==> src/rtl/if_pkg.sv <==
`default_nettype none
// ============================================================================
//  Module  : if_pkg
//  Brief   : Shared types and constants for the instruction-fetch stage.
//  Revision: 1.0  initial release
// ============================================================================
package if_pkg;

    // Fetch FSM encoding.
    typedef logic [1:0] fetch_state_t;
    localparam fetch_state_t c_ST_FETCH = 2'd0;
    localparam fetch_state_t c_ST_DRAIN = 2'd1;
    localparam fetch_state_t c_ST_BUF   = 2'd2;
    localparam fetch_state_t c_ST_HALT  = 2'd3;

    // Opcodes the fetch stage cares about (instruction bits [15:12]).
    localparam logic [3:0]  c_OP_HLT    = 4'b1111;
    localparam logic [3:0]  c_OP_B      = 4'b1100;

    // Instruction placed in IF/ID when it holds nothing real.
    localparam logic [15:0] c_NOP_INSTR = 16'h0000;

    // Byte increment between consecutive instructions.
    localparam int          c_PC_INC    = 2;

    function automatic logic is_hlt(input logic [3:0] opcode);
        return (opcode == c_OP_HLT);
    endfunction

endpackage
`default_nettype wire

==> src/rtl/if_skid_buf.sv <==
`default_nettype none
// ============================================================================
//  Module  : if_skid_buf
//  Brief   : One-entry {instr, pc_plus} holding register with load, unload
//            and clear. Clear dominates load, load dominates unload.
//  Revision: 1.0  initial release
// ============================================================================
module if_skid_buf
    import if_pkg::*;
#(
    parameter int PC_W    = 16,
    parameter int INSTR_W = 16
) (
    input  wire logic               clk,
    input  wire logic               rst,
    input  wire logic               i_load,
    input  wire logic               i_unload,
    input  wire logic               i_clear,
    input  wire logic [INSTR_W-1:0] i_instr,
    input  wire logic [PC_W-1:0]    i_pc_plus,
    output logic                    o_valid,
    output logic [INSTR_W-1:0]      o_instr,
    output logic [PC_W-1:0]         o_pc_plus
);

    logic               r_valid;
    logic [INSTR_W-1:0] r_instr;
    logic [PC_W-1:0]    r_pc_plus;

    // Capture a fetched instruction while downstream is stalled.
    always_ff @(posedge clk or posedge rst) begin
        if (rst) begin
            r_valid   <= 1'b0;
            r_instr   <= INSTR_W'(c_NOP_INSTR);
            r_pc_plus <= '0;
        end else if (i_clear) begin
            r_valid   <= 1'b0;
        end else if (i_load) begin
            r_valid   <= 1'b1;
            r_instr   <= i_instr;
            r_pc_plus <= i_pc_plus;
        end else if (i_unload) begin
            r_valid   <= 1'b0;
        end
    end

    assign o_valid   = r_valid;
    assign o_instr   = r_instr;
    assign o_pc_plus = r_pc_plus;

endmodule
`default_nettype wire

==> src/rtl/if_fetch_stage.sv <==
`default_nettype none
// ============================================================================
//  Module  : if_fetch_stage
//  Brief   : Instruction-fetch stage. Owns the PC, talks to a variable-latency
//            instruction memory over req/rdy, redirects on taken branches,
//            absorbs stalls in a one-entry skid buffer and stops on HLT.
//  Revision: 1.0  initial release
// ============================================================================
module if_fetch_stage
    import if_pkg::*;
#(
    parameter int              PC_W     = 16,
    parameter int              INSTR_W  = 16,
    parameter int              PC_INC   = c_PC_INC,
    parameter logic [PC_W-1:0] RESET_PC = {PC_W{1'b0}}
) (
    input  wire logic               clk,
    input  wire logic               rst,
    input  wire logic               br_ctrl,
    input  wire logic [PC_W-1:0]    br_target,
    input  wire logic               stall,
    output logic                    imem_req,
    output logic [PC_W-1:0]         imem_addr,
    input  wire logic               imem_rdy,
    input  wire logic [INSTR_W-1:0] imem_data,
    output logic [INSTR_W-1:0]      if_id_instr,
    output logic [PC_W-1:0]         if_id_pc_plus,
    output logic                    if_id_valid,
    output logic                    halted
);

    localparam logic [PC_W-1:0] c_PC_STEP = PC_W'(PC_INC);

    fetch_state_t       r_state,     w_state_nxt;
    logic [PC_W-1:0]    r_pc,        w_pc_nxt;
    logic [PC_W-1:0]    r_pend_pc,   w_pend_pc_nxt;
    logic               r_req,       w_req_nxt;
    logic [INSTR_W-1:0] r_if_instr,  w_if_instr_nxt;
    logic [PC_W-1:0]    r_if_pcp,    w_if_pcp_nxt;
    logic               r_if_valid,  w_if_valid_nxt;

    logic               w_skid_load, w_skid_unload, w_skid_clear;
    logic               w_skid_valid;
    logic [INSTR_W-1:0] w_skid_instr;
    logic [PC_W-1:0]    w_skid_pcp;
    logic [PC_W-1:0]    w_pc_plus;

    // PC arithmetic wraps naturally at 2^PC_W.
    assign w_pc_plus = r_pc + c_PC_STEP;

    if_skid_buf #(
        .PC_W    (PC_W),
        .INSTR_W (INSTR_W)
    ) u_skid (
        .clk       (clk),
        .rst       (rst),
        .i_load    (w_skid_load),
        .i_unload  (w_skid_unload),
        .i_clear   (w_skid_clear),
        .i_instr   (imem_data),
        .i_pc_plus (w_pc_plus),
        .o_valid   (w_skid_valid),
        .o_instr   (w_skid_instr),
        .o_pc_plus (w_skid_pcp)
    );

    // Next-state: branch redirect beats stall, stall beats normal fetch.
    always_comb begin
        w_state_nxt    = r_state;
        w_pc_nxt       = r_pc;
        w_pend_pc_nxt  = r_pend_pc;
        w_req_nxt      = r_req;
        w_if_instr_nxt = r_if_instr;
        w_if_pcp_nxt   = r_if_pcp;
        w_if_valid_nxt = r_if_valid;
        w_skid_load    = 1'b0;
        w_skid_unload  = 1'b0;
        w_skid_clear   = 1'b0;

        if (br_ctrl) begin
            w_if_valid_nxt = 1'b0;
            w_skid_clear   = 1'b1;
            if (r_req && !imem_rdy) begin
                // Request still in flight: it must complete before redirecting.
                w_pend_pc_nxt = br_target;
                w_state_nxt   = c_ST_DRAIN;
            end else begin
                w_pc_nxt      = br_target;
                w_state_nxt   = c_ST_FETCH;
                w_req_nxt     = !stall;
            end
        end else begin
            case (r_state)
                c_ST_FETCH: begin
                    if (r_req) begin
                        if (imem_rdy) begin
                            w_pc_nxt = w_pc_plus;
                            if (stall) begin
                                w_skid_load = 1'b1;
                                w_req_nxt   = 1'b0;
                                w_state_nxt = c_ST_BUF;
                            end else begin
                                w_if_instr_nxt = imem_data;
                                w_if_pcp_nxt   = w_pc_plus;
                                w_if_valid_nxt = 1'b1;
                                if (is_hlt(imem_data[INSTR_W-1 -: 4])) begin
                                    w_req_nxt   = 1'b0;
                                    w_state_nxt = c_ST_HALT;
                                end else begin
                                    w_req_nxt   = 1'b1;
                                end
                            end
                        end else if (!stall) begin
                            w_if_valid_nxt = 1'b0;
                        end
                    end else if (!stall) begin
                        w_req_nxt      = 1'b1;
                        w_if_valid_nxt = 1'b0;
                    end
                end
                c_ST_BUF: begin
                    if (!stall) begin
                        w_if_instr_nxt = w_skid_instr;
                        w_if_pcp_nxt   = w_skid_pcp;
                        w_if_valid_nxt = w_skid_valid;
                        w_skid_unload  = 1'b1;
                        if (w_skid_valid && is_hlt(w_skid_instr[INSTR_W-1 -: 4])) begin
                            w_state_nxt = c_ST_HALT;
                        end else begin
                            w_req_nxt   = 1'b1;
                            w_state_nxt = c_ST_FETCH;
                        end
                    end
                end
                c_ST_DRAIN: begin
                    // Data returned here belongs to the wrong path and is dropped.
                    if (imem_rdy) begin
                        w_pc_nxt    = r_pend_pc;
                        w_req_nxt   = !stall;
                        w_state_nxt = c_ST_FETCH;
                    end
                end
                c_ST_HALT: begin
                    w_req_nxt = 1'b0;
                end
                default: begin
                    w_state_nxt = c_ST_FETCH;
                    w_req_nxt   = 1'b0;
                end
            endcase
        end
    end

    // State, PC, request and IF/ID registers.
    always_ff @(posedge clk or posedge rst) begin
        if (rst) begin
            r_state    <= c_ST_FETCH;
            r_pc       <= RESET_PC;
            r_pend_pc  <= RESET_PC;
            r_req      <= 1'b0;
            r_if_instr <= INSTR_W'(c_NOP_INSTR);
            r_if_pcp   <= '0;
            r_if_valid <= 1'b0;
        end else begin
            r_state    <= w_state_nxt;
            r_pc       <= w_pc_nxt;
            r_pend_pc  <= w_pend_pc_nxt;
            r_req      <= w_req_nxt;
            r_if_instr <= w_if_instr_nxt;
            r_if_pcp   <= w_if_pcp_nxt;
            r_if_valid <= w_if_valid_nxt;
        end
    end

    assign imem_req      = r_req;
    assign imem_addr     = r_pc;
    assign if_id_instr   = r_if_instr;
    assign if_id_pc_plus = r_if_pcp;
    assign if_id_valid   = r_if_valid;
    assign halted        = (r_state == c_ST_HALT);

endmodule
`default_nettype wire

==> config.mk <==
export PLATFORM = ihp-sg13g2
export DESIGN_NAME = if_fetch_stage
export DESIGN_NICKNAME = d
export VERILOG_FILES = /design/src/rtl/if_pkg.sv /design/src/rtl/if_skid_buf.sv /design/src/rtl/if_fetch_stage.sv
export SDC_FILE = /design/constraint.sdc
export NUM_CORES = 1
export LEC_CHECK = 0
export BUFFER_PORTS_ARGS = -buffer_cell sg13g2_buf_2
export CAP_MARGIN = 40
export CORE_MARGIN = 25
export CORE_UTILIZATION = 57
export DETAILED_ROUTE_END_ITERATION = 8
export HOLD_SLACK_MARGIN = 0.15
export PLACE_DENSITY = 0.79
export SETUP_SLACK_MARGIN = 0.15
export SLEW_MARGIN = 20
export SYNTH_ARGS = -nofsm -noshare
export SYNTH_HDL_FRONTEND = slang
export SYNTH_SLANG_ARGS = --single-unit
==> constraint.sdc <==
create_clock -name clk -period 2.6 [get_ports clk]
set_input_delay 0.13 -clock clk [delete_from_list [all_inputs] [get_ports clk]]
set_output_delay 0.13 -clock clk [all_outputs]
set_load 0.005 [all_outputs]
==> metrics, run 1 <==
R2R Path Start r_state[1]; Main synth FF type dfrbpq_1; clock tree buffer depth 2; Synthesis Warnings 1; Num CTS Buffers 17; crit-path leading delay family buffers and inverters; # H-tree levels 4; Final Skew 4.79 ps; xor/xnor cell area share of the yosys netlist 1.47%; largest family of logic cells by synthesized area simple AND/OR/NAND/NOR gates; synth unique cells 36; worst hold path startpoint imem_rdy; GRT overflow 0; Setup Fix Bufs, Post-CTS 0; vias per cell 6.54; Final Hold Viols 0; Crit. End Element register; crit start category register; status finished with violations; fillers 762; antenna fix cells 0; Worst Max-Slew Pin Slew 400 ps; clock share of power 16.2%; P per Cell Area 461 nW/um2; Worst EP required 2820 ps; crit path kind register to register; number of global-route vias before repair 4,644; Simple-Gate Fraction of Synth Area 17.7%; core area 16,800 um2; Gate Count Post-Synth 529; Initial Util 58.7%; unrepaired setup endpoints after global routing false; Max-cap violations 0; CTS root buf buf_4; Yosys reg bits 101; Worst Hold Class input pin to register; hpwl dp 15,600 um; max-fanout violation count 1; Combinational Power Share 22.8%; Die X 181 um; Worst path max stage delay 380 ps; max_slew headroom 84.1%; Leak 415 nW; first-pass GRT wire length 31,700 um; Top-Level Pins 88; Final setup viols 0; antenna violations before repair 0; Clock Sinks 101; fmax 600 MHz; number of iterations in the first detailed-routing pass 4; clock-pin transition on the worst setup and hold timing paths 40 ps; total wire length 20,000 um; largest net degree at the start of global routing 17; die area 32,900 um2; GP Congestion 0.503; fin worst setup slack 932 ps; RR Endpoint u_skid.o_instr[2]; CP arrival 1880 ps; CP Buf/Inv Count 2; 1st-iter DRT viols 369; R2R depth 5; synthesized area per cell 18.6 um2; All-Layer GR Usage 8.27%; Critical Path, Cell by Cell buf_1 -> nand3b_1 -> nor4_1 -> mux2_1 -> dlygate4sd3_1; Area growth syn-to-layout 16.5%; max-slew violations 0; Switch Pwr 1.24 mW; commonest cells after routing, fill and taps aside 101 x dfrbpq_1, 87 x buf_2, 72 x mux2_1; clock latency on the worst-skew pair 340 ps; Final Critical Period 1670 ps; post-synthesis mux area share 13.3%; Hold Path End u_skid.o_valid; R2R setup slack 930 ps; final worst-path cycle share 64.1%; critical-path maximum fanout 8; CTS tree built; post-synthesis compound-gate area fraction 9.52%; Synthesized Nets 566; sw frac 23.4%; maximum VDD drop 16,000 uV; IO Port Bufs 87; nets 719; WHS 188 ps; most common cell after layout, fill and taps aside dfrbpq_1; Die Y 181 um; DR vias 4,516; CTS-repair resized insts 0; failing checks fanout limit; Well Taps 0; hold depth 4; # DRC 0; setup tns final 0 ps; layout cell share with drive strength beyond 1 16.4%; Flop pwr share 61.0%; number of routed nets with antenna violations 0; total power 5.29 mW; FP Rows 34; Seq/Total Area, Yosys 50.2%; WL/cell 28.9 um; Pint 4.05 mW; Post-CTS Hold Fix Bufs 36; Synth Cell Area 9850 um2; critical path's slowest cell dlygate4sd3_1; pre-CTS setup slack 1030 ps
metrics by stage:
step                      cell area (um2)  instances  utilization, %
after floorplan                      9850        529               -
after global placement              10400        627            62.2
after detailed placement            10400        627            62.2
after CTS                           11500        691            68.4
after global routing                11500        691            68.4
final                               11500        691            68.4
sequential cells by signal (all words and copies together), names as in the netlist:
name and cells:
if_id_instr 16, if_id_pc_plus 16, imem_addr 16, r_pend_pc 16
u_skid.o_instr 16, u_skid.o_pc_plus 16, r_state 2, if_id_valid 1
imem_req 1, u_skid.o_valid 1
synthesized netlist by cell type, types with 2 or more instances:
library cell  count  area, um2
or2_1             3       27.2
a21o_1            7       88.9
and4_1            9        131
or4_1             9        131
dfrbpq_1        101       4950
a21oi_1          23        209
buf_4             7        102
nand4_1          23        250
nor2b_1           4       36.3
buf_1             8       58.1
inv_1            22        120
nand2_1          45        327
a21oi_2           2       29.0
or3_1             2       25.4
nor2_1           23        167
o21ai_1          45        408
nor3_1            8       72.6
nand2b_1          6       54.4
a221oi_1          5       72.6
nand3_1          19        172
xor2_1            2       29.0
a22oi_1          12        130
xnor2_1           8        116
and2_1            6       54.4
buf_2            25        227
and3_1            8        102
nor3_2            2       32.7
nand2_2           2       21.8
mux2_1           72       1310
nand3b_1          4       50.8
buf_8             9        212
nor4_1            4       43.5
worst max path at each step:
stage,start,end,depth (start not counted),slack (ps)
after detailed placement,r_state[1],u_skid.o_instr[7],5,1030
after floorplan,rst,if_id_instr[0],1,520
after global routing,r_state[1],u_skid.o_instr[2],5,760
after CTS,r_state[1],u_skid.o_instr[2],5,920
after global placement,imem_req,imem_addr[4],6,1120
final,r_state[1],u_skid.o_instr[2],5,930
metal layers:
layer / vias up / wire length [um] / GRT usage, %
Metal4: 0 / 881 / 0.0537
Metal5: - / 0 / 0
Metal1: 2281 / - / -
Metal3: 152 / 8740 / 12.4
Metal2: 2083 / 10400 / 21.6
worst register-to-register path: cells and delay by family, from the launching register on:
| kind | cells | stage delay (ps) |
|---|---|---|
| buf+inv | 2 | 550 |
| simple gates | 2 | 540 |
| mux | 1 | 240 |
| flops | 1 | 220 |
power groups by stage:
stage / sequential [mW] / combinational, mW / clock, mW
after floorplan: 3.16 / 0.775 / 0
after global routing: 3.28 / 1.35 / 0.928
after CTS: 3.23 / 1.21 / 0.871
after detailed placement: 3.25 / 1.17 / 0
final: 3.23 / 1.21 / 0.857
after global placement: 3.22 / 1.12 / 0
area by class of cell:
| type | instances | area [um2] | share of cell area (%) |
|---|---|---|---|
| sequential | 101 | 4950 | 43.1 |
| multi-input combinational | 356 | 4140 | 36.0 |
| timing repair buffer | 184 | 1820 | 15.9 |
| clock buffer | 17 | 392 | 3.42 |
| inverter | 22 | 120 | 1.04 |
| clock inverter | 11 | 59.9 | 0.522 |
logic make-up (layout without fill, tap and decap cells):
kind of cell | count (synthesis) | after routing
buffers and inverters | 72 | 234
xor gates and xnor gates | 10 | 10
and+or+nand+nor | 180 | 180
DFF | 101 | 101
AOI/OAI and AO/OA | 94 | 94
muxes | 72 | 72
Power figures use the tool's default switching activity.
==> run 2, diff against run 1 <==
--- a/config.mk
+++ b/config.mk
@@ -8,10 +8,10 @@
 export BUFFER_PORTS_ARGS = -buffer_cell sg13g2_buf_2
 export CAP_MARGIN = 40
 export CORE_MARGIN = 25
-export CORE_UTILIZATION = 57
+export CORE_UTILIZATION = 52
 export DETAILED_ROUTE_END_ITERATION = 8
 export HOLD_SLACK_MARGIN = 0.15
-export PLACE_DENSITY = 0.79
+export PLACE_DENSITY = 0.75
 export SETUP_SLACK_MARGIN = 0.15
 export SLEW_MARGIN = 20
 export SYNTH_ARGS = -nofsm -noshare
==> constraint.sdc (replaced) <==
create_clock -name clk -period 1.4 [get_ports clk]
set_input_delay 0.07 -clock clk [delete_from_list [all_inputs] [get_ports clk]]
set_output_delay 0.07 -clock clk [all_outputs]
set_load 0.005 [all_outputs]
==> run 2 against run 1 <==
  * The flow still finishes with violations (fanout limit)
  * Via count is 0.80% higher
  * Largest cell class unchanged
  * Largest power group unchanged
  * Power increased by 86%
  * Core utilization down 5.4 points
  * Count of clock-buffer cells in the layout unchanged
  * Sequential power is 86% higher
  * Clock skew up 1.3 ps
  * Critical path type unchanged
  * Combinational power is 85% higher
  * Worst hold slack better by 98 ps
  * Fmax up 35%
  * Non-clock buffer count grew 19
  * First-iteration DRC count is 37% lower
==> metrics, run 2 (synthesis gave the netlist of run 1 again) <==
total wire length 20,400 um (+2.1%); # H-tree levels 4 (unchanged); Top-Level Pins 88 (unchanged); Metal4 wire length 555 um (-37%); Hold Path End u_skid.o_pc_plus[4]; P per Cell Area 840 nW/um2 (+82%); Clock Sinks 101 (unchanged); vias per cell 6.41 (-1.9%); Worst Hold Class register to register; clock latency on the worst-skew pair 340 ps (about the same); hpwl dp 15,700 um (+0.64%); DR vias 4,552 (+0.80%); All-Layer GR Usage 7.75% (-0.52 points); crit start category register; final worst-path cycle share 87.9% (+24 points); critical path's slowest cell dfrbpq_1; most common cell after layout, fill and taps aside buf_2; Crit. End Element register; core area 18,600 um2 (+11%); R2R depth 6 (+1); R2R Path Start imem_req; number of routed nets with antenna violations 0 (unchanged); setup tns final 0 ps (unchanged); Pint 7.56 mW (+87%); fmax 812 MHz (+35%); Leak 515 nW (+24%); Final Hold Viols 0 (unchanged); number of iterations in the first detailed-routing pass 4 (unchanged); number of global-route vias before repair 4,654 (+0.22%); Worst path max stage delay 250 ps (-130 ps); FP Rows 36 (+5.9%); die area 35,200 um2 (+6.9%); layout cell share with drive strength beyond 1 20.3% (+3.9 points); unrepaired setup endpoints after global routing true; antenna violations before repair 0 (unchanged); Final Critical Period 1230 ps (-437 ps); max-slew violations 0 (unchanged); status finished with violations; CP Buf/Inv Count 2 (unchanged); Metal2 Use GR 19.7% (-1.9 points); Final setup viols 0 (unchanged); dpl cell area 10,600 um2 (+1.5%); maximum VDD drop 8160 uV (-49%); routed wl Metal3 8960 um (+2.5%); Num CTS Buffers 17 (unchanged); crit-path leading delay family buffers and inverters; Well Taps 0 (unchanged); Area growth syn-to-layout 19.1%; CTS tree built; Final Skew 6.10 ps (+1.31 ps); GP Congestion 0.498 (-0.86%); antenna fix cells 0 (unchanged); IO Port Bufs 87 (unchanged); clock share of power 16.3% (about the same); max-fanout violation count 1 (unchanged); CP arrival 1460 ps (-420 ps); Stages on worst setup path 6 (+1); clock tree buffer depth 2 (unchanged); RR Endpoint imem_addr[4]; Worst EP required 1630 ps (-1190 ps); Die X 188 um (+3.4%); GRT overflow 0 (unchanged); Critical Path, Cell by Cell buf_2 -> nand2b_2 -> a22oi_1 -> buf_2 -> mux2_1 -> a21o_1; commonest cells after routing, fill and taps aside 105 x buf_2, 98 x dfrbpq_1, 72 x mux2_1; WL Metal2 10,800 um (+4.1%); Die Y 188 um (+3.4%); worst hold path startpoint u_skid.o_pc_plus[4]; nets 738 (+2.6%); sw frac 23.3% (-0.15 points); first-pass GRT wire length 31,900 um (+0.64%); Max-cap violations 0 (unchanged); crit path kind register to register; largest net degree at the start of global routing 17 (unchanged); WL/cell 28.7 um (-0.66%); most repeated library cell on the critical path buf_2; 1st-iter DRT viols 233 (-37%); max_slew headroom 89.4% (+5.4 points); routing usage on Metal4 0.0622% (+0.0085 points); Flop pwr share 61.0% (about the same); GR peak layer Metal2; R2R setup slack 170 ps (-760 ps); Initial Util 52.9% (-5.8 points); Switch Pwr 2.29 mW (+85%); Metal3 usage 12.1% (-0.35 points); clock-pin transition on the worst setup and hold timing paths 40 ps (about the same); # DRC 0 (unchanged); Worst Max-Slew Pin Slew 265 ps (-135 ps); critical-path maximum fanout 8 (unchanged); final instance area 11,700 um2 (+2.2%); Combinational Power Share 22.8% (about the same); failing checks fanout limit; CTS root buf buf_4; hold depth 2 (-2)
==> run 2: changes by cell type in the layout (fill, tap and decap cells not counted), moves of 2 or more <==
cell	previous run	this run
buf_1	61	57
nor2b_1	4	2
buf_4	1	4
dfrbpq_2	0	3
dfrbpq_1	101	98
buf_8	16	18
buf_2	87	105
nor2b_2	1	3
==> run 2: what timing repair did <==
item,4_1_cts,5_1_grt
endpoints found under the hold margin,76,0
setup buffers,0,6
endpoints found under the setup margin,17,55
hold buffers,36,0
pin swaps,0,2
gates resized for setup,3,14
==> run 2: worst reg2reg max path: cells and delay by family (launching register included) <==
kind / cells / stage delay (ps)
AOI/OAI and AO/OA: 2 / 270
and+or+nand+nor: 1 / 100
muxes: 1 / 180
DFF: 1 / 250
buffers and inverters: 2 / 320
==> run 2: power groups by stage <==
stage	combinational (mW)	clock (mW)	sequential, mW
final	2.24	1.60	6.01
after global routing	2.50	1.74	6.11
after CTS	2.25	1.64	6.00
after detailed placement	2.17	0	6.04
after global placement	2.11	0	6.00
after floorplan	1.44	0	5.86
==> run 2: final cells by class <==
class	count	area, um2
Clock buffer	17	392
Clock inverter	11	59.9
Fill cell	914	6890
Inverter	22	122
Multi-Input combinational cell	356	4160
Sequential cell	101	4950
Timing Repair Buffer	203	2040
==> run 2: metrics by stage <==
step / hold WS [ps] / utilization, % / std cells / setup WS [ps] / total power, mW
floorplan: 192 / - / 529 / 239 / 7.30
global placement: 271 / 56.9 / 640 / 129 / 8.11
detailed placement: 273 / 56.9 / 640 / 130 / 8.21
CTS: 272 / 62.6 / 704 / 117 / 9.89
global route: 265 / 63.0 / 710 / 134 / 10.3
finish: 285 / 63.0 / 710 / 169 / 9.85
==> run 2: per-layer routing <==
layer / vias to the layer above / part of all wire, %
Metal5: - / 0.44
Metal3: 111 / 44
Metal2: 2122 / 53
Metal1: 2317 / -
Metal4: 2 / 2.7
==> run 2: how the worst max path moves through the flow <==
stage	startpoint	endpoint
after global routing	r_state[0]	halted
after global placement	r_state[1]	u_skid.o_instr[12]
after CTS	imem_req	imem_addr[15]
after floorplan	rst	if_id_instr[0]
after detailed placement	imem_req	imem_addr[4]
final	imem_req	imem_addr[4]
==> run 3, diff against run 2 <==
--- a/config.mk
+++ b/config.mk
@@ -12,6 +12,7 @@
 export DETAILED_ROUTE_END_ITERATION = 8
 export HOLD_SLACK_MARGIN = 0.15
 export PLACE_DENSITY = 0.75
+export RECOVER_POWER = 100
 export SETUP_SLACK_MARGIN = 0.15
 export SLEW_MARGIN = 20
 export SYNTH_ARGS = -nofsm -noshare
==> run 3 against run 2 <==
  * The run still ends with fanout limit unresolved
  * Fmax down 2.9%
  * Register-to-register slack worse by 40 ps
  * Count of clock-buffer cells in the layout unchanged
  * Worst setup slack lost 36 ps
  * Power is 1.4% lower
  * Critical endpoint unchanged
  * Flip-flop and latch count unchanged
  * Critical path depth unchanged
==> metrics, run 3 (synthesis gave the netlist of run 1 again) <==
Register Area 4950 um2 (-0.11%); pre-CTS setup slack 130 ps (unchanged); Combinational Power Share 21.8% (-1.0 points); R2R depth 6 (unchanged); Die Y 188 um (unchanged); Die X 188 um (unchanged); nets 738 (unchanged); Top-Level Pins 88 (unchanged); Worst EP required 1640 ps (about the same); unrepaired setup endpoints after global routing true; Pint 7.43 mW (-1.7%); commonest cells after routing, fill and taps aside 119 x buf_1, 101 x dfrbpq_1, 72 x mux2_1; Final Critical Period 1270 ps (+36.5 ps); sw frac 23.5% (+0.26 points); P per Cell Area 838 nW/um2 (-0.18%); clock-pin transition on the worst setup and hold timing paths 40 ps (about the same); largest net degree at the start of global routing 17 (unchanged); Initial Util 52.9% (unchanged); Max-cap violations 0 (unchanged); hpwl dp 15,700 um (unchanged); failing checks fanout limit; All-Layer GR Usage 7.75% (unchanged); CTS tree built; number of iterations in the first detailed-routing pass 4 (unchanged); footprint of the multi-input gates 4140 um2 (-0.31%); Worst Max-Slew Pin Slew 263 ps (-2.05 ps); maximum VDD drop 9520 uV (+17%); final worst-path cycle share 90.5% (+2.6 points); antenna fix cells 0 (unchanged); setup tns final 0 ps (unchanged); worst hold path startpoint br_target[9]; Leak 516 nW (+0.13%); total wire length 20,300 um (-0.35%); fillers 944 (+3.3%); CTS root buf buf_4; R2R setup slack 130 ps (-40 ps); Num CTS Buffers 17 (unchanged); Switch Pwr 2.29 mW (-0.31%); Flop pwr share 61.6% (+0.6 points); number of global-route vias before repair 4,654 (unchanged); max_slew headroom 89.5% (about the same); crit start category register; Final Hold Viols 0 (unchanged); most common cell after layout, fill and taps aside buf_1; FP Rows 36 (unchanged); fin worst setup slack 133 ps (-36.5 ps); CP arrival 1500 ps (+40 ps); critical-path maximum fanout 8 (unchanged); # H-tree levels 4 (unchanged); Area growth syn-to-layout 17.6%; Final Skew 6.71 ps (+0.606 ps); crit path kind register to register; hold depth 3 (+1); clock latency on the worst-skew pair 350 ps (about the same); layout cell share with drive strength beyond 1 10.7% (-9.6 points); core area 18,600 um2 (unchanged); # DRC 0 (unchanged); number of routed nets with antenna violations 0 (unchanged); Worst Hold Class input pin to register; Clock Sinks 101 (unchanged); Final setup viols 0 (unchanged); vias per cell 6.37 (-0.66%); IO Port Bufs 87 (unchanged); Crit. End Element register; RR Endpoint imem_addr[4]; max-slew violations 0 (unchanged); clock tree buffer depth 2 (unchanged); status finished with violations; clock share of power 16.6% (+0.3 points); R2R Path Start imem_req; WL/cell 28.6 um (-0.35%); GP Congestion 0.498 (unchanged); antenna violations before repair 0 (unchanged); GRT overflow 0 (unchanged); max-fanout violation count 1 (unchanged); first-pass GRT wire length 31,900 um (unchanged); Well Taps 0 (unchanged); fmax 789 MHz (-2.9%); 1st-iter DRT viols 255 (+9.4%); DR vias 4,522 (-0.66%); Hold Path End r_pend_pc[9]; die area 35,200 um2 (unchanged)
run 3: layout make-up:
| type | instances | share of cell area (%) |
|---|---|---|
| clock inverters | 11 | 0.517 |
| multi-input cells | 356 | 35.8 |
| inverters | 22 | 1.03 |
| flip-flops and latches | 101 | 42.7 |
| repair buffers | 203 | 16.6 |
| clock buffers | 17 | 3.38 |
run 3: routing by layer:
| layer | global-route usage, % | up-vias | part of all wire (%) | routed length (um) |
|---|---|---|---|---|
| Metal4 | 0.0622 | 0 | 2.7 | 558 |
| Metal3 | 12.1 | 95 | 45 | 9060 |
| Metal5 | 0 | - | 0 | 0 |
| Metal1 | - | 2316 | - | - |
| Metal2 | 19.7 | 2111 | 53 | 10700 |
run 3: critical path: stages (launching register included):
cell and delay, ps:
dfrbpq_1 250, buf_1 170, nand2b_2 110, a22oi_1 170, buf_2 170, mux2_1 180
a21o_1 100
run 3: power by group through the flow:
stage	logic, mW	registers [mW]	clock network, mW
3_3_place_gp	2.11	6.00	0
6_report	2.12	5.99	1.61
2_1_floorplan	1.44	5.86	0
4_1_cts	2.25	6.00	1.64
5_1_grt	2.37	6.09	1.74
3_5_place_dp	2.17	6.04	0
run 3: metrics by stage:
stage | area (um2) | total power, mW | hold slack [ps] | instances | utilization [%]
2_1_floorplan | 9850 | 7.30 | 192 | 529 | -
3_3_place_gp | 10600 | 8.11 | 271 | 640 | 56.9
3_5_place_dp | 10600 | 8.21 | 273 | 640 | 56.9
4_1_cts | 11600 | 9.89 | 272 | 704 | 62.6
5_1_grt | 11600 | 10.2 | 265 | 710 | 62.2
6_report | 11600 | 9.71 | 282 | 710 | 62.2
run 3: what timing repair did:
action,4_1_cts,5_1_grt
pin swaps,0,2
resized for setup,3,14
hold buffers,36,0
setup endpoints to repair,17,55
endpoints found under the hold margin,76,0
setup buffers,0,6
run 3: how the worst max path moves through the flow:
stage,startpoint,to,slack (ps),depth (start not counted)
2_1_floorplan,rst,if_id_instr[0],240,1
3_3_place_gp,r_state[1],u_skid.o_instr[12],130,5
3_5_place_dp,imem_req,imem_addr[4],130,6
4_1_cts,imem_req,imem_addr[15],120,6
5_1_grt,imem_addr[3],u_skid.o_pc_plus[12],70,5
6_report,imem_req,imem_addr[4],130,6
